<file path="config.mk">
export PLATFORM = ihp-sg13g2
export DESIGN_NAME = dm_arbiter_flat
export DESIGN_NICKNAME = d
export VERILOG_FILES = /design/src/rtl/dm_pkg.sv /design/src/rtl/dm_arbiter_if.sv /design/src/rtl/dm_rr_arb2.sv /design/src/rtl/dm_arbiter.sv /design/src/flat_wrapper.sv
export SDC_FILE = /design/constraint.sdc
export NUM_CORES = 1
export LEC_CHECK = 0
export ABC_CLOCK_PERIOD_IN_PS = 1900
export BUFFER_PORTS_ARGS = -buffer_cell sg13g2_buf_2
export CORE_UTILIZATION = 50
export DETAILED_ROUTE_END_ITERATION = 8
export PLACE_DENSITY = 0.8
export SLEW_MARGIN = 20
export SYNTH_ARGS = -nofsm -noshare
export SYNTH_HDL_FRONTEND = slang
export SYNTH_SLANG_ARGS = --single-unit
</file>
<file path="constraint.sdc">
create_clock -name clk -period 1.9 [get_ports clk]
set_input_delay 0.095 -clock clk [delete_from_list [all_inputs] [get_ports clk]]
set_output_delay 0.095 -clock clk [all_outputs]
set_load 0.05 [all_outputs]
</file>
<file path="src/rtl/dm_pkg.sv">
// dm_pkg: shared size encodings, FSM states and ctrl decode for dm_arbiter
package dm_pkg;
  localparam logic [2:0] DM_BYTE  = 3'b000;
  localparam logic [2:0] DM_HALF  = 3'b001;
  localparam logic [2:0] DM_WORD  = 3'b010;
  localparam logic [2:0] DM_BYTEU = 3'b100;
  localparam logic [2:0] DM_HALFU = 3'b101;
  typedef enum logic [1:0] {IDLE, ACCESS, RESP} state_t;
  typedef struct packed {
    logic       legal;
    logic [2:0] size;
  } ctrl_info_t;
  function automatic ctrl_info_t decode_ctrl(input logic [2:0] ctrl);
    ctrl_info_t i;
    i.legal = ctrl inside {DM_BYTE, DM_HALF, DM_WORD, DM_BYTEU, DM_HALFU};
    i.size  = ctrl[1:0] == 2'b00 ? 3'd1 : ctrl[1:0] == 2'b01 ? 3'd2 : 3'd4;
    return i;
  endfunction
endpackage

</file>
<file path="src/rtl/dm_arbiter_if.sv">
// dm_arbiter_if: two requester/response ports plus the data memory pins
interface dm_arbiter_if #(parameter int ADDR_W = 32);
  logic              req0_valid, req0_ready, req0_wr;
  logic [ADDR_W-1:0] req0_addr;
  logic [31:0]       req0_wdata;
  logic [2:0]        req0_ctrl;
  logic              rsp0_valid, rsp0_err;
  logic [31:0]       rsp0_rdata;
  logic              req1_valid, req1_ready, req1_wr;
  logic [ADDR_W-1:0] req1_addr;
  logic [31:0]       req1_wdata;
  logic [2:0]        req1_ctrl;
  logic              rsp1_valid, rsp1_err;
  logic [31:0]       rsp1_rdata;
  logic [ADDR_W-1:0] address;
  logic [31:0]       datawr, datard;
  logic              dmwr;
  logic [2:0]        dmctrl;
  modport slave (
    input  req0_valid, req0_addr, req0_wdata, req0_wr, req0_ctrl,
    input  req1_valid, req1_addr, req1_wdata, req1_wr, req1_ctrl, datard,
    output req0_ready, rsp0_valid, rsp0_err, rsp0_rdata,
    output req1_ready, rsp1_valid, rsp1_err, rsp1_rdata,
    output address, datawr, dmwr, dmctrl
  );
  modport master (
    output req0_valid, req0_addr, req0_wdata, req0_wr, req0_ctrl,
    output req1_valid, req1_addr, req1_wdata, req1_wr, req1_ctrl, datard,
    input  req0_ready, rsp0_valid, rsp0_err, rsp0_rdata,
    input  req1_ready, rsp1_valid, rsp1_err, rsp1_rdata,
    input  address, datawr, dmwr, dmctrl
  );
endinterface

</file>
<file path="src/rtl/dm_rr_arb2.sv">
// dm_rr_arb2: two-way round-robin picker; the port not granted last wins ties
module dm_rr_arb2 (
  input  logic clk,
  input  logic rst,
  input  logic valid0,
  input  logic valid1,
  input  logic advance,
  output logic gnt0,
  output logic gnt1
);
  logic last_grant;
  always_comb begin
    gnt0 = valid0 & (~valid1 | last_grant);
    gnt1 = valid1 & (~valid0 | ~last_grant);
  end
  always_ff @(posedge clk) begin
    if (rst) last_grant <= 1'b1;
    else if (advance) last_grant <= gnt1;
  end
endmodule

</file>
<file path="src/rtl/dm_arbiter.sv">
// dm_arbiter: round-robin sequencer of two requesters onto the byte-addressed data memory
module dm_arbiter #(
  parameter int DEPTH  = 4096,
  parameter int ADDR_W = 32
) (
  input logic         clk,
  input logic         rst,
  dm_arbiter_if.slave bus
);
  import dm_pkg::*;
  state_t            state, state_n;
  logic              gnt0, gnt1, accept, err, port, r_wr, r_err, s_wr;
  logic [ADDR_W-1:0] s_addr;
  logic [ADDR_W:0]   last_byte;
  logic [31:0]       s_wdata, rdata0, rdata1;
  logic [2:0]        s_ctrl;
  ctrl_info_t        info;
  dm_rr_arb2 u_arb (
    .clk     (clk),
    .rst     (rst),
    .valid0  (bus.req0_valid && state == IDLE),
    .valid1  (bus.req1_valid && state == IDLE),
    .advance (gnt0 | gnt1),
    .gnt0    (gnt0),
    .gnt1    (gnt1)
  );
  always_comb begin
    accept  = gnt0 | gnt1;
    s_addr  = gnt1 ? bus.req1_addr  : bus.req0_addr;
    s_wdata = gnt1 ? bus.req1_wdata : bus.req0_wdata;
    s_wr    = gnt1 ? bus.req1_wr    : bus.req0_wr;
    s_ctrl  = gnt1 ? bus.req1_ctrl  : bus.req0_ctrl;
    info    = decode_ctrl(s_ctrl);
    // one extra bit so an address near the top of the space overflows into err
    last_byte = {1'b0, s_addr} + (ADDR_W+1)'(info.size) - (ADDR_W+1)'(1);
    err     = ~info.legal | (last_byte > (ADDR_W+1)'(DEPTH - 1));
    state_n = state == IDLE ? (accept ? ACCESS : IDLE) : state == ACCESS ? RESP : IDLE;
    bus.req0_ready = gnt0;
    bus.req1_ready = gnt1;
    bus.dmwr       = state == ACCESS && r_wr && !r_err;
    bus.rsp0_valid = state == RESP && !port;
    bus.rsp1_valid = state == RESP && port;
    bus.rsp0_err   = state == RESP && !port && r_err;
    bus.rsp1_err   = state == RESP && port && r_err;
    bus.rsp0_rdata = rdata0;
    bus.rsp1_rdata = rdata1;
  end
  always_ff @(posedge clk) begin
    if (rst) begin
      state       <= IDLE;
      bus.address <= '0;
      bus.datawr  <= '0;
      bus.dmctrl  <= '0;
      r_wr        <= 1'b0;
      r_err       <= 1'b0;
      port        <= 1'b0;
      rdata0      <= '0;
      rdata1      <= '0;
    end else begin
      state <= state_n;
      if (accept) begin
        bus.address <= s_addr;
        bus.datawr  <= s_wdata;
        bus.dmctrl  <= s_ctrl;
        r_wr        <= s_wr;
        r_err       <= err;
        port        <= gnt1;
      end
      if (state == ACCESS && port) rdata1 <= (r_wr || r_err) ? 32'd0 : bus.datard;
      if (state == ACCESS && !port) rdata0 <= (r_wr || r_err) ? 32'd0 : bus.datard;
    end
  end
endmodule

</file>
<file path="src/flat_wrapper.sv">
// flat-port wrapper written by rule: the top's interface ports become plain ports
module dm_arbiter_flat import dm_pkg::*;
#(
  parameter int DEPTH  = 4096,
  parameter int ADDR_W = 32
)
  (clk, rst, bus_req0_valid, bus_req0_addr, bus_req0_wdata, bus_req0_wr, bus_req0_ctrl, bus_req1_valid, bus_req1_addr, bus_req1_wdata, bus_req1_wr, bus_req1_ctrl, bus_datard, bus_req0_ready, bus_rsp0_valid, bus_rsp0_err, bus_rsp0_rdata, bus_req1_ready, bus_rsp1_valid, bus_rsp1_err, bus_rsp1_rdata, bus_address, bus_datawr, bus_dmwr, bus_dmctrl);
  dm_arbiter_if #(.ADDR_W(ADDR_W)) bus_i ();
  input logic clk;
  input logic rst;
  input wire logic [$bits(bus_i.req0_valid)-1:0] bus_req0_valid;
  input wire logic [$bits(bus_i.req0_addr)-1:0] bus_req0_addr;
  input wire logic [$bits(bus_i.req0_wdata)-1:0] bus_req0_wdata;
  input wire logic [$bits(bus_i.req0_wr)-1:0] bus_req0_wr;
  input wire logic [$bits(bus_i.req0_ctrl)-1:0] bus_req0_ctrl;
  input wire logic [$bits(bus_i.req1_valid)-1:0] bus_req1_valid;
  input wire logic [$bits(bus_i.req1_addr)-1:0] bus_req1_addr;
  input wire logic [$bits(bus_i.req1_wdata)-1:0] bus_req1_wdata;
  input wire logic [$bits(bus_i.req1_wr)-1:0] bus_req1_wr;
  input wire logic [$bits(bus_i.req1_ctrl)-1:0] bus_req1_ctrl;
  input wire logic [$bits(bus_i.datard)-1:0] bus_datard;
  output wire logic [$bits(bus_i.req0_ready)-1:0] bus_req0_ready;
  output wire logic [$bits(bus_i.rsp0_valid)-1:0] bus_rsp0_valid;
  output wire logic [$bits(bus_i.rsp0_err)-1:0] bus_rsp0_err;
  output wire logic [$bits(bus_i.rsp0_rdata)-1:0] bus_rsp0_rdata;
  output wire logic [$bits(bus_i.req1_ready)-1:0] bus_req1_ready;
  output wire logic [$bits(bus_i.rsp1_valid)-1:0] bus_rsp1_valid;
  output wire logic [$bits(bus_i.rsp1_err)-1:0] bus_rsp1_err;
  output wire logic [$bits(bus_i.rsp1_rdata)-1:0] bus_rsp1_rdata;
  output wire logic [$bits(bus_i.address)-1:0] bus_address;
  output wire logic [$bits(bus_i.datawr)-1:0] bus_datawr;
  output wire logic [$bits(bus_i.dmwr)-1:0] bus_dmwr;
  output wire logic [$bits(bus_i.dmctrl)-1:0] bus_dmctrl;
  assign bus_i.req0_valid = bus_req0_valid;
  assign bus_i.req0_addr = bus_req0_addr;
  assign bus_i.req0_wdata = bus_req0_wdata;
  assign bus_i.req0_wr = bus_req0_wr;
  assign bus_i.req0_ctrl = bus_req0_ctrl;
  assign bus_i.req1_valid = bus_req1_valid;
  assign bus_i.req1_addr = bus_req1_addr;
  assign bus_i.req1_wdata = bus_req1_wdata;
  assign bus_i.req1_wr = bus_req1_wr;
  assign bus_i.req1_ctrl = bus_req1_ctrl;
  assign bus_i.datard = bus_datard;
  assign bus_req0_ready = bus_i.req0_ready;
  assign bus_rsp0_valid = bus_i.rsp0_valid;
  assign bus_rsp0_err = bus_i.rsp0_err;
  assign bus_rsp0_rdata = bus_i.rsp0_rdata;
  assign bus_req1_ready = bus_i.req1_ready;
  assign bus_rsp1_valid = bus_i.rsp1_valid;
  assign bus_rsp1_err = bus_i.rsp1_err;
  assign bus_rsp1_rdata = bus_i.rsp1_rdata;
  assign bus_address = bus_i.address;
  assign bus_datawr = bus_i.datawr;
  assign bus_dmwr = bus_i.dmwr;
  assign bus_dmctrl = bus_i.dmctrl;
  dm_arbiter #(.DEPTH(DEPTH), .ADDR_W(ADDR_W)) u_core (.clk(clk), .rst(rst), .bus(bus_i));
endmodule
</file>
==> run metrics, run 1 <==
Tmin final=1.76 ns; Reg power frac=45.1%; Cell Area, Synth=0.0141 sq mm; Area contributors post-synth=dfrbpq_1 (48%), a21oi_1 (12%), nand2_1 (10%), nand3_1 (5.4%), nor2_1 (5.1%); cell depth of the worst setup path=10; combinational fraction of design power=16.8%; switching share of power=22.4%; Final Wtd Congestion=0.620; R2R cell count=10; Metal4 Usage GRT=1.67%; Seq/Total Area, Yosys=47.6%; CP Capture Type=flop; endpoints failing hold=0; post-route antenna net violation count=0; Metal3 WL=20.0 mm; FMAX=0.569 GHz; Pre-antenna DRT Iters=5; vias in the first global route=9,533; core footprint=0.0279 sq mm; max incr delay on CP=0.27 ns; worst skew pair latency=0.37 ns; Clk pwr share=38.1%; worst slew pin tran=0.327 ns; Worst Clk Skew=0.0106 ns; outcome=finished with violations; max-fanout violation count=1; DP Worst Slack=0.0667 ns; most used cell, CP=nand4_1; fin. max-slew vios=0; CP Launch Type=flop; worst vdd ir=7.13 mV; area of the multi-input gates=0.00667 sq mm; post-route setup slack=0.142 ns; worst-path maximum fanout=6; grt Metal3 use=22.2%; Internal Dissipation=7250 uW; number of DRC markers in iteration 0=758; GR peak layer=Metal2; antenna fix cells=0; Distinct cells, synth=34; FF-to-FF Start=u_core.state[1]; total grt overflow=0; Top delay family on crit path=simple AND/OR/NAND/NOR gates; DRC=0; post-synth top area share=47.6%; Routed WL=46.3 mm; Tot Pwr=9350 uW; fin nets=1,794; die width=203 microns; routed via count=9,606; final setup fails=0; first-pass GRT wire length=69.1 mm; unrepaired setup endpoints after global routing=no; DPL Wire Length=31.7 mm; Initial Utilization=50.6%; Taps Inserted=0; total net switching power=2100 uW; MaxCap Viol Count=0; Inserted Clock Buffers=49; CP required=2.13 ns; r2r endpoint=u_core.r_err; Vias/cell=5.90; PD cells=431 mW/mm^2; max_slew headroom=86.9%; GRT Total Usage=14.7%; num ports=310; CTS tree=done; P_leak=0.577 uW; die height=203 microns; Clock Tree Buf Depth=3; largest net degree at the start of global routing=17; htree depth=5; wl on Metal2=22.4 mm; Synth Register Bits=137; Cell Chain, Critical Path=nor2_2, buf_1, nand4_1, or4_1, and3_1, nor3_2, xnor2_1, nand4_1, nor4_2, a221oi_1; share of layout cells above drive strength 1=24.2%; critical path arrival=1.99 ns; clock-pin slew of the registers on the worst-case setup and hold paths=0.03 ns; Critical path origin=u_core.state[1]; critical setup path kind=flop to flop; CTS root buffer=buf_8; violated checks=fanout limit; wire length per cell=28.4 microns; Die ar.=0.0412 sq mm; final cycle utilization of the critical path=92.5%; CP Buf/Inv Count=1; PortBufs=309; Reg2Reg Setup Slack=0.14 ns; Metal2 Use GR=36.7%; Clock Sink Count=137; total negative slack=0 ns; FP Rows=44; area delta synth->final=54.0%; utilization after layout=77.9%; CP max-delay cell=or4_1; Fillers=1,113; Syn. warnings=1; initial antenna violation count=0; Mapped Cells=973; HP Class=input port to flop; Min Hold Slack=0.0102 ns; Worst Setup EP=u_core.r_err; post-synth top area cell=dfrbpq_1; Metal4 WL=3.78 mm; Hold Path Origin=bus_req1_wr; sequential cell area=0.00671 sq mm; synthesized area per cell=14.5 sq um
layer usage:
| layer | vias up | share of wire, % |
|---|---|---|
| Metal5 | - | 0.13 |
| Metal4 | 22 | 8.2 |
| Metal3 | 570 | 43 |
| Metal2 | 4421 | 48 |
| Metal1 | 4593 | - |
flip-flops by register name, indices dropped and copies added, names as in the netlist:
signal and cells:
u_core.bus.address 32, u_core.state 2, u_core.bus.rsp0_rdata 32, u_core.bus.datawr 32, u_core.bus.dmctrl 3, u_core.port 1, u_core.r_err 1, u_core.r_wr 1
u_core.u_arb.last_grant 1, u_core.bus.rsp1_rdata 32
layout make-up:
class	count	area share [%]
clock buffers	49	6.93
clock inverters	9	0.226
inverters	12	0.359
multi-input cells	740	30.7
flip-flops and latches	137	30.9
tie cells	137	4.58
repair buffers	545	26.3
worst min-delay path by stage:
stage                                      to  slack, ns  depth (start not counted)
global placement    u_core.bus.rsp0_rdata[15]       0.28                          3
floorplan            u_core.bus.rsp0_rdata[0]       0.20                          2
CTS                     u_core.bus.address[0]      0.001                          5
finish                            u_core.r_wr       0.01                          5
detailed placement  u_core.bus.rsp0_rdata[14]       0.28                          3
global route                      u_core.r_wr       0.01                          5
power by group through the flow:
stage          Sequential [uW]  Clock, uW  Combinational, uW
2_1_floorplan             4500          0                563
3_3_place_gp              4240          0               1300
3_5_place_dp              4240          0               1310
4_1_cts                   4210       3580               1490
5_1_grt                   4230       3730               1680
6_report                  4220       3570               1570
Yosys cell counts:
master and instances:
and4_1 3, a22oi_1 3, nor2_2 1, o21ai_1 16, nand4_1 19, nand2_1 198
and2_1 16, nand3_1 84, buf_16 1, mux2_1 21, tiehi 1, nand3b_1 4
xnor2_1 8, mux4_1 1, buf_2 14, a21o_1 3, buf_4 2, inv_8 1
a221oi_1 3, buf_1 66, or2_1 4, nand2b_1 9, or4_1 1, dfrbpq_1 137
nor2b_1 7, and3_1 7, nor4_1 7, xor2_1 3, mux2_2 1, or3_1 4
inv_1 11, nor3_1 25, nor2_1 99, a21oi_1 193
layout by cell type (no fill, tap or decap), types with 6 or more instances in the layout:
| master | synthesis | routed |
|---|---|---|
| tiehi | 1 | 137 |
| buf_8 | 0 | 35 |
| nor4_1 | 7 | 6 |
| nand3_1 | 84 | 84 |
| and3_1 | 7 | 7 |
| a21oi_1 | 193 | 192 |
| and2_1 | 16 | 16 |
| o21ai_1 | 16 | 16 |
| nor3_1 | 25 | 23 |
| nor2b_1 | 7 | 6 |
| buf_1 | 66 | 91 |
| inv_1 | 11 | 20 |
| dlygate4sd3_1 | 0 | 120 |
| nor2_1 | 99 | 99 |
| dfrbpq_1 | 137 | 137 |
| mux2_1 | 21 | 19 |
| nand2_1 | 198 | 198 |
| nand4_1 | 19 | 19 |
| buf_2 | 14 | 327 |
| xnor2_1 | 8 | 8 |
| nand2b_1 | 9 | 8 |
| buf_16 | 1 | 16 |
logic make-up after synthesis:
family / Yosys count / share of synthesized area, %
AOI/OAI and AO/OA: 218 / 14.3
buffers and inverters: 95 / 5.38
other: 1 / 0.0515
muxes: 23 / 3.11
xor gates and xnor gates: 11 / 1.13
DFF: 137 / 47.6
and+or+nand+nor: 488 / 28.5
through the flow:
stage | instance area [sq um] | cells
6_report | 21700 | 1629
5_1_grt | 21700 | 1629
4_1_cts | 21600 | 1624
3_5_place_dp | 18100 | 1446
3_3_place_gp | 18100 | 1446
2_1_floorplan | 15100 | 1109
worst reg2reg max path, stage delays in order, from the launching register on:
cell and delay, ns:
dfrbpq_1 0.19, nor2_2 0.07, buf_1 0.14, nand4_1 0.19
or4_1 0.27, and3_1 0.13, nor3_2 0.11, xnor2_1 0.10
nand4_1 0.16, nor4_2 0.16, a221oi_1 0.09
what timing repair did:
item,CTS,global route
setup buffers,0,5
hold endpoints to repair,109,0
hold buffers,120,0
resized for setup,0,22
setup endpoints to repair,0,22
(Power assumes the default switching activity.)
==> run 2: changes to the inputs <==
--- a/config.mk
+++ b/config.mk
@@ -5,7 +5,7 @@
 export SDC_FILE = /design/constraint.sdc
 export NUM_CORES = 1
 export LEC_CHECK = 0
-export ABC_CLOCK_PERIOD_IN_PS = 1900
+export ABC_CLOCK_PERIOD_IN_PS = 1870
 export BUFFER_PORTS_ARGS = -buffer_cell sg13g2_buf_2
 export CORE_UTILIZATION = 50
 export DETAILED_ROUTE_END_ITERATION = 8
==> constraint.sdc (replaced) <==
create_clock -name clk -period 1.87 [get_ports clk]
set_input_delay 0.0935 -clock clk [delete_from_list [all_inputs] [get_ports clk]]
set_output_delay 0.0935 -clock clk [all_outputs]
set_load 0.05 [all_outputs]
==> run metrics, run 2 (synthesis results as in run 1) <==
share of layout cells above drive strength 1=23.5%; wire length per cell=28.5 microns; worst skew pair latency=0.37 ns; CTS tree=done; final setup fails=0; CP Launch Type=flop; fin. max-slew vios=0; outcome=finished with violations; P_leak=0.580 uW; Metal4 WL=4.12 mm; wl on Metal2=22.6 mm; initial antenna violation count=0; PortBufs=309; Internal Dissipation=7350 uW; commonest non-fill, non-tap cell in the layout=buf_2; core footprint=0.0279 sq mm; Clk pwr share=38.1%; total grt overflow=0; CP Capture Type=flop; Taps Inserted=0; clock-pin slew of the registers on the worst-case setup and hold paths=0.03 ns; Inserted Clock Buffers=49; FMAX=0.542 GHz; CTS root buffer=buf_8; Metal3 WL=19.6 mm; final cycle utilization of the critical path=98.6%; post-route antenna net violation count=0; vias in the first global route=9,485; Initial Utilization=50.6%; Reg power frac=45.3%; Worst Clk Skew=0.00965 ns; worst slew pin tran=0.344 ns; worst hold path cell count=5; Clock Sink Count=137; endpoints failing hold=0; post-route setup slack=0.0260 ns; total net switching power=2110 uW; DRC=0; max_slew headroom=86.3%; FP Rows=44; Vias/cell=5.94; DPL Wire Length=31.6 mm; Tmin final=1.84 ns; R2R cell count=13; Final Wtd Congestion=0.608; number of DRC markers in iteration 0=864; Routed WL=46.3 mm; fin nets=1,793; die height=203 microns; largest net degree at the start of global routing=17; cell area after layout=0.0216 sq mm; Die ar.=0.0412 sq mm; combinational fraction of design power=16.6%; Clock Tree Buf Depth=3; htree depth=5; MaxCap Viol Count=0; area delta synth->final=53.1%; violated checks=fanout limit; CP required=2.10 ns; critical path arrival=2.07 ns; GRT Total Usage=14.6%; max-fanout violation count=1; antenna fix cells=0; worst vdd ir=7.05 mV; first-pass GRT wire length=68.7 mm; DP Worst Slack=-0.00901 ns; routed via count=9,664; Pre-antenna DRT Iters=5; die width=203 microns; num ports=310; PD cells=439 mW/mm^2; HP Class=input port to flop; switching share of power=22.3%; DP Area=0.0180 sq mm; worst-path maximum fanout=8; Fillers=1,116; critical setup path kind=flop to flop; most frequent cells in the layout=buf_2 (324), nand2_1 (198), a21oi_1 (193), dfrbpq_1 (137), tiehi (137)
## run 2: path summary, 6_finish.rpt
kind | start | endpoint | slack, ns
min reg2reg | u_core.bus.rsp0_rdata[16] | u_core.bus.rsp0_rdata[16] | 0.30
max reg2reg | u_core.state[0] | u_core.r_err | 0.03
min | bus_req1_wr | u_core.r_wr | 0.008
max | u_core.state[0] | u_core.r_err | 0.03
## run 2: power by group through the flow
stage | combinational (uW) | sequential [uW] | clock (uW)
floorplan | 572 | 4570 | 0
global placement | 1300 | 4310 | 0
detailed placement | 1320 | 4310 | 0
CTS | 1490 | 4280 | 3640
global route | 1670 | 4300 | 3790
finish | 1570 | 4290 | 3610
## run 2: worst max-delay path, cell delays in order, from the launching register on
cell and delay (ns):
dfrbpq_1 0.20, nor2_2 0.08, nand3_1 0.11, buf_4 0.13, inv_8 0.04, buf_2 0.10, nand4_1 0.15, a221oi_1 0.20
buf_2 0.13, nand3b_1 0.09, a221oi_1 0.16, mux2_1 0.14, nor4_1 0.05, a221oi_1 0.13
## run 2: timing repair
action | CTS | global route
setup endpoints to repair | 2 | 22
endpoints found under the hold margin | 107 | 0
gates resized for setup | 1 | 19
hold buffers | 114 | 0
setup buffers | 0 | 8
pin swaps | 1 | 7
## run 2: stage by stage
| stage | hold slack, ns | cells | util (%) | total power, uW | TNS (ns) |
|---|---|---|---|---|---|
| after floorplan | 0.203 | 1109 | - | 5140 | 0 |
| after detailed placement | 0.278 | 1448 | 64.7 | 5630 | -0.00901 |
| after CTS | 0.000770 | 1620 | 77.0 | 9410 | 0 |
| after global placement | 0.276 | 1448 | 64.7 | 5610 | 0 |
| final | 0.00839 | 1628 | 77.5 | 9460 | 0 |
| after global routing | 0.00942 | 1628 | 77.5 | 9760 | -0.141 |
## run 2: routing by layer
layer | GRT usage, % | part of all wire [%]
Metal2 | 37.5 | 49
Metal3 | 21.7 | 42
Metal4 | 1.32 | 8.9
Metal5 | 0 | 0.093
## run 2: layout make-up
type | instances | area, sq um | area share [%]
clock buffers | 49 | 1500 | 6.97
clock inverters | 9 | 49.0 | 0.227
repair buffers | 544 | 5600 | 26.0
flip-flops and latches | 137 | 6710 | 31.1
tie cells | 137 | 994 | 4.61
inverters | 12 | 78.0 | 0.361
multi-input cells | 740 | 6640 | 30.8
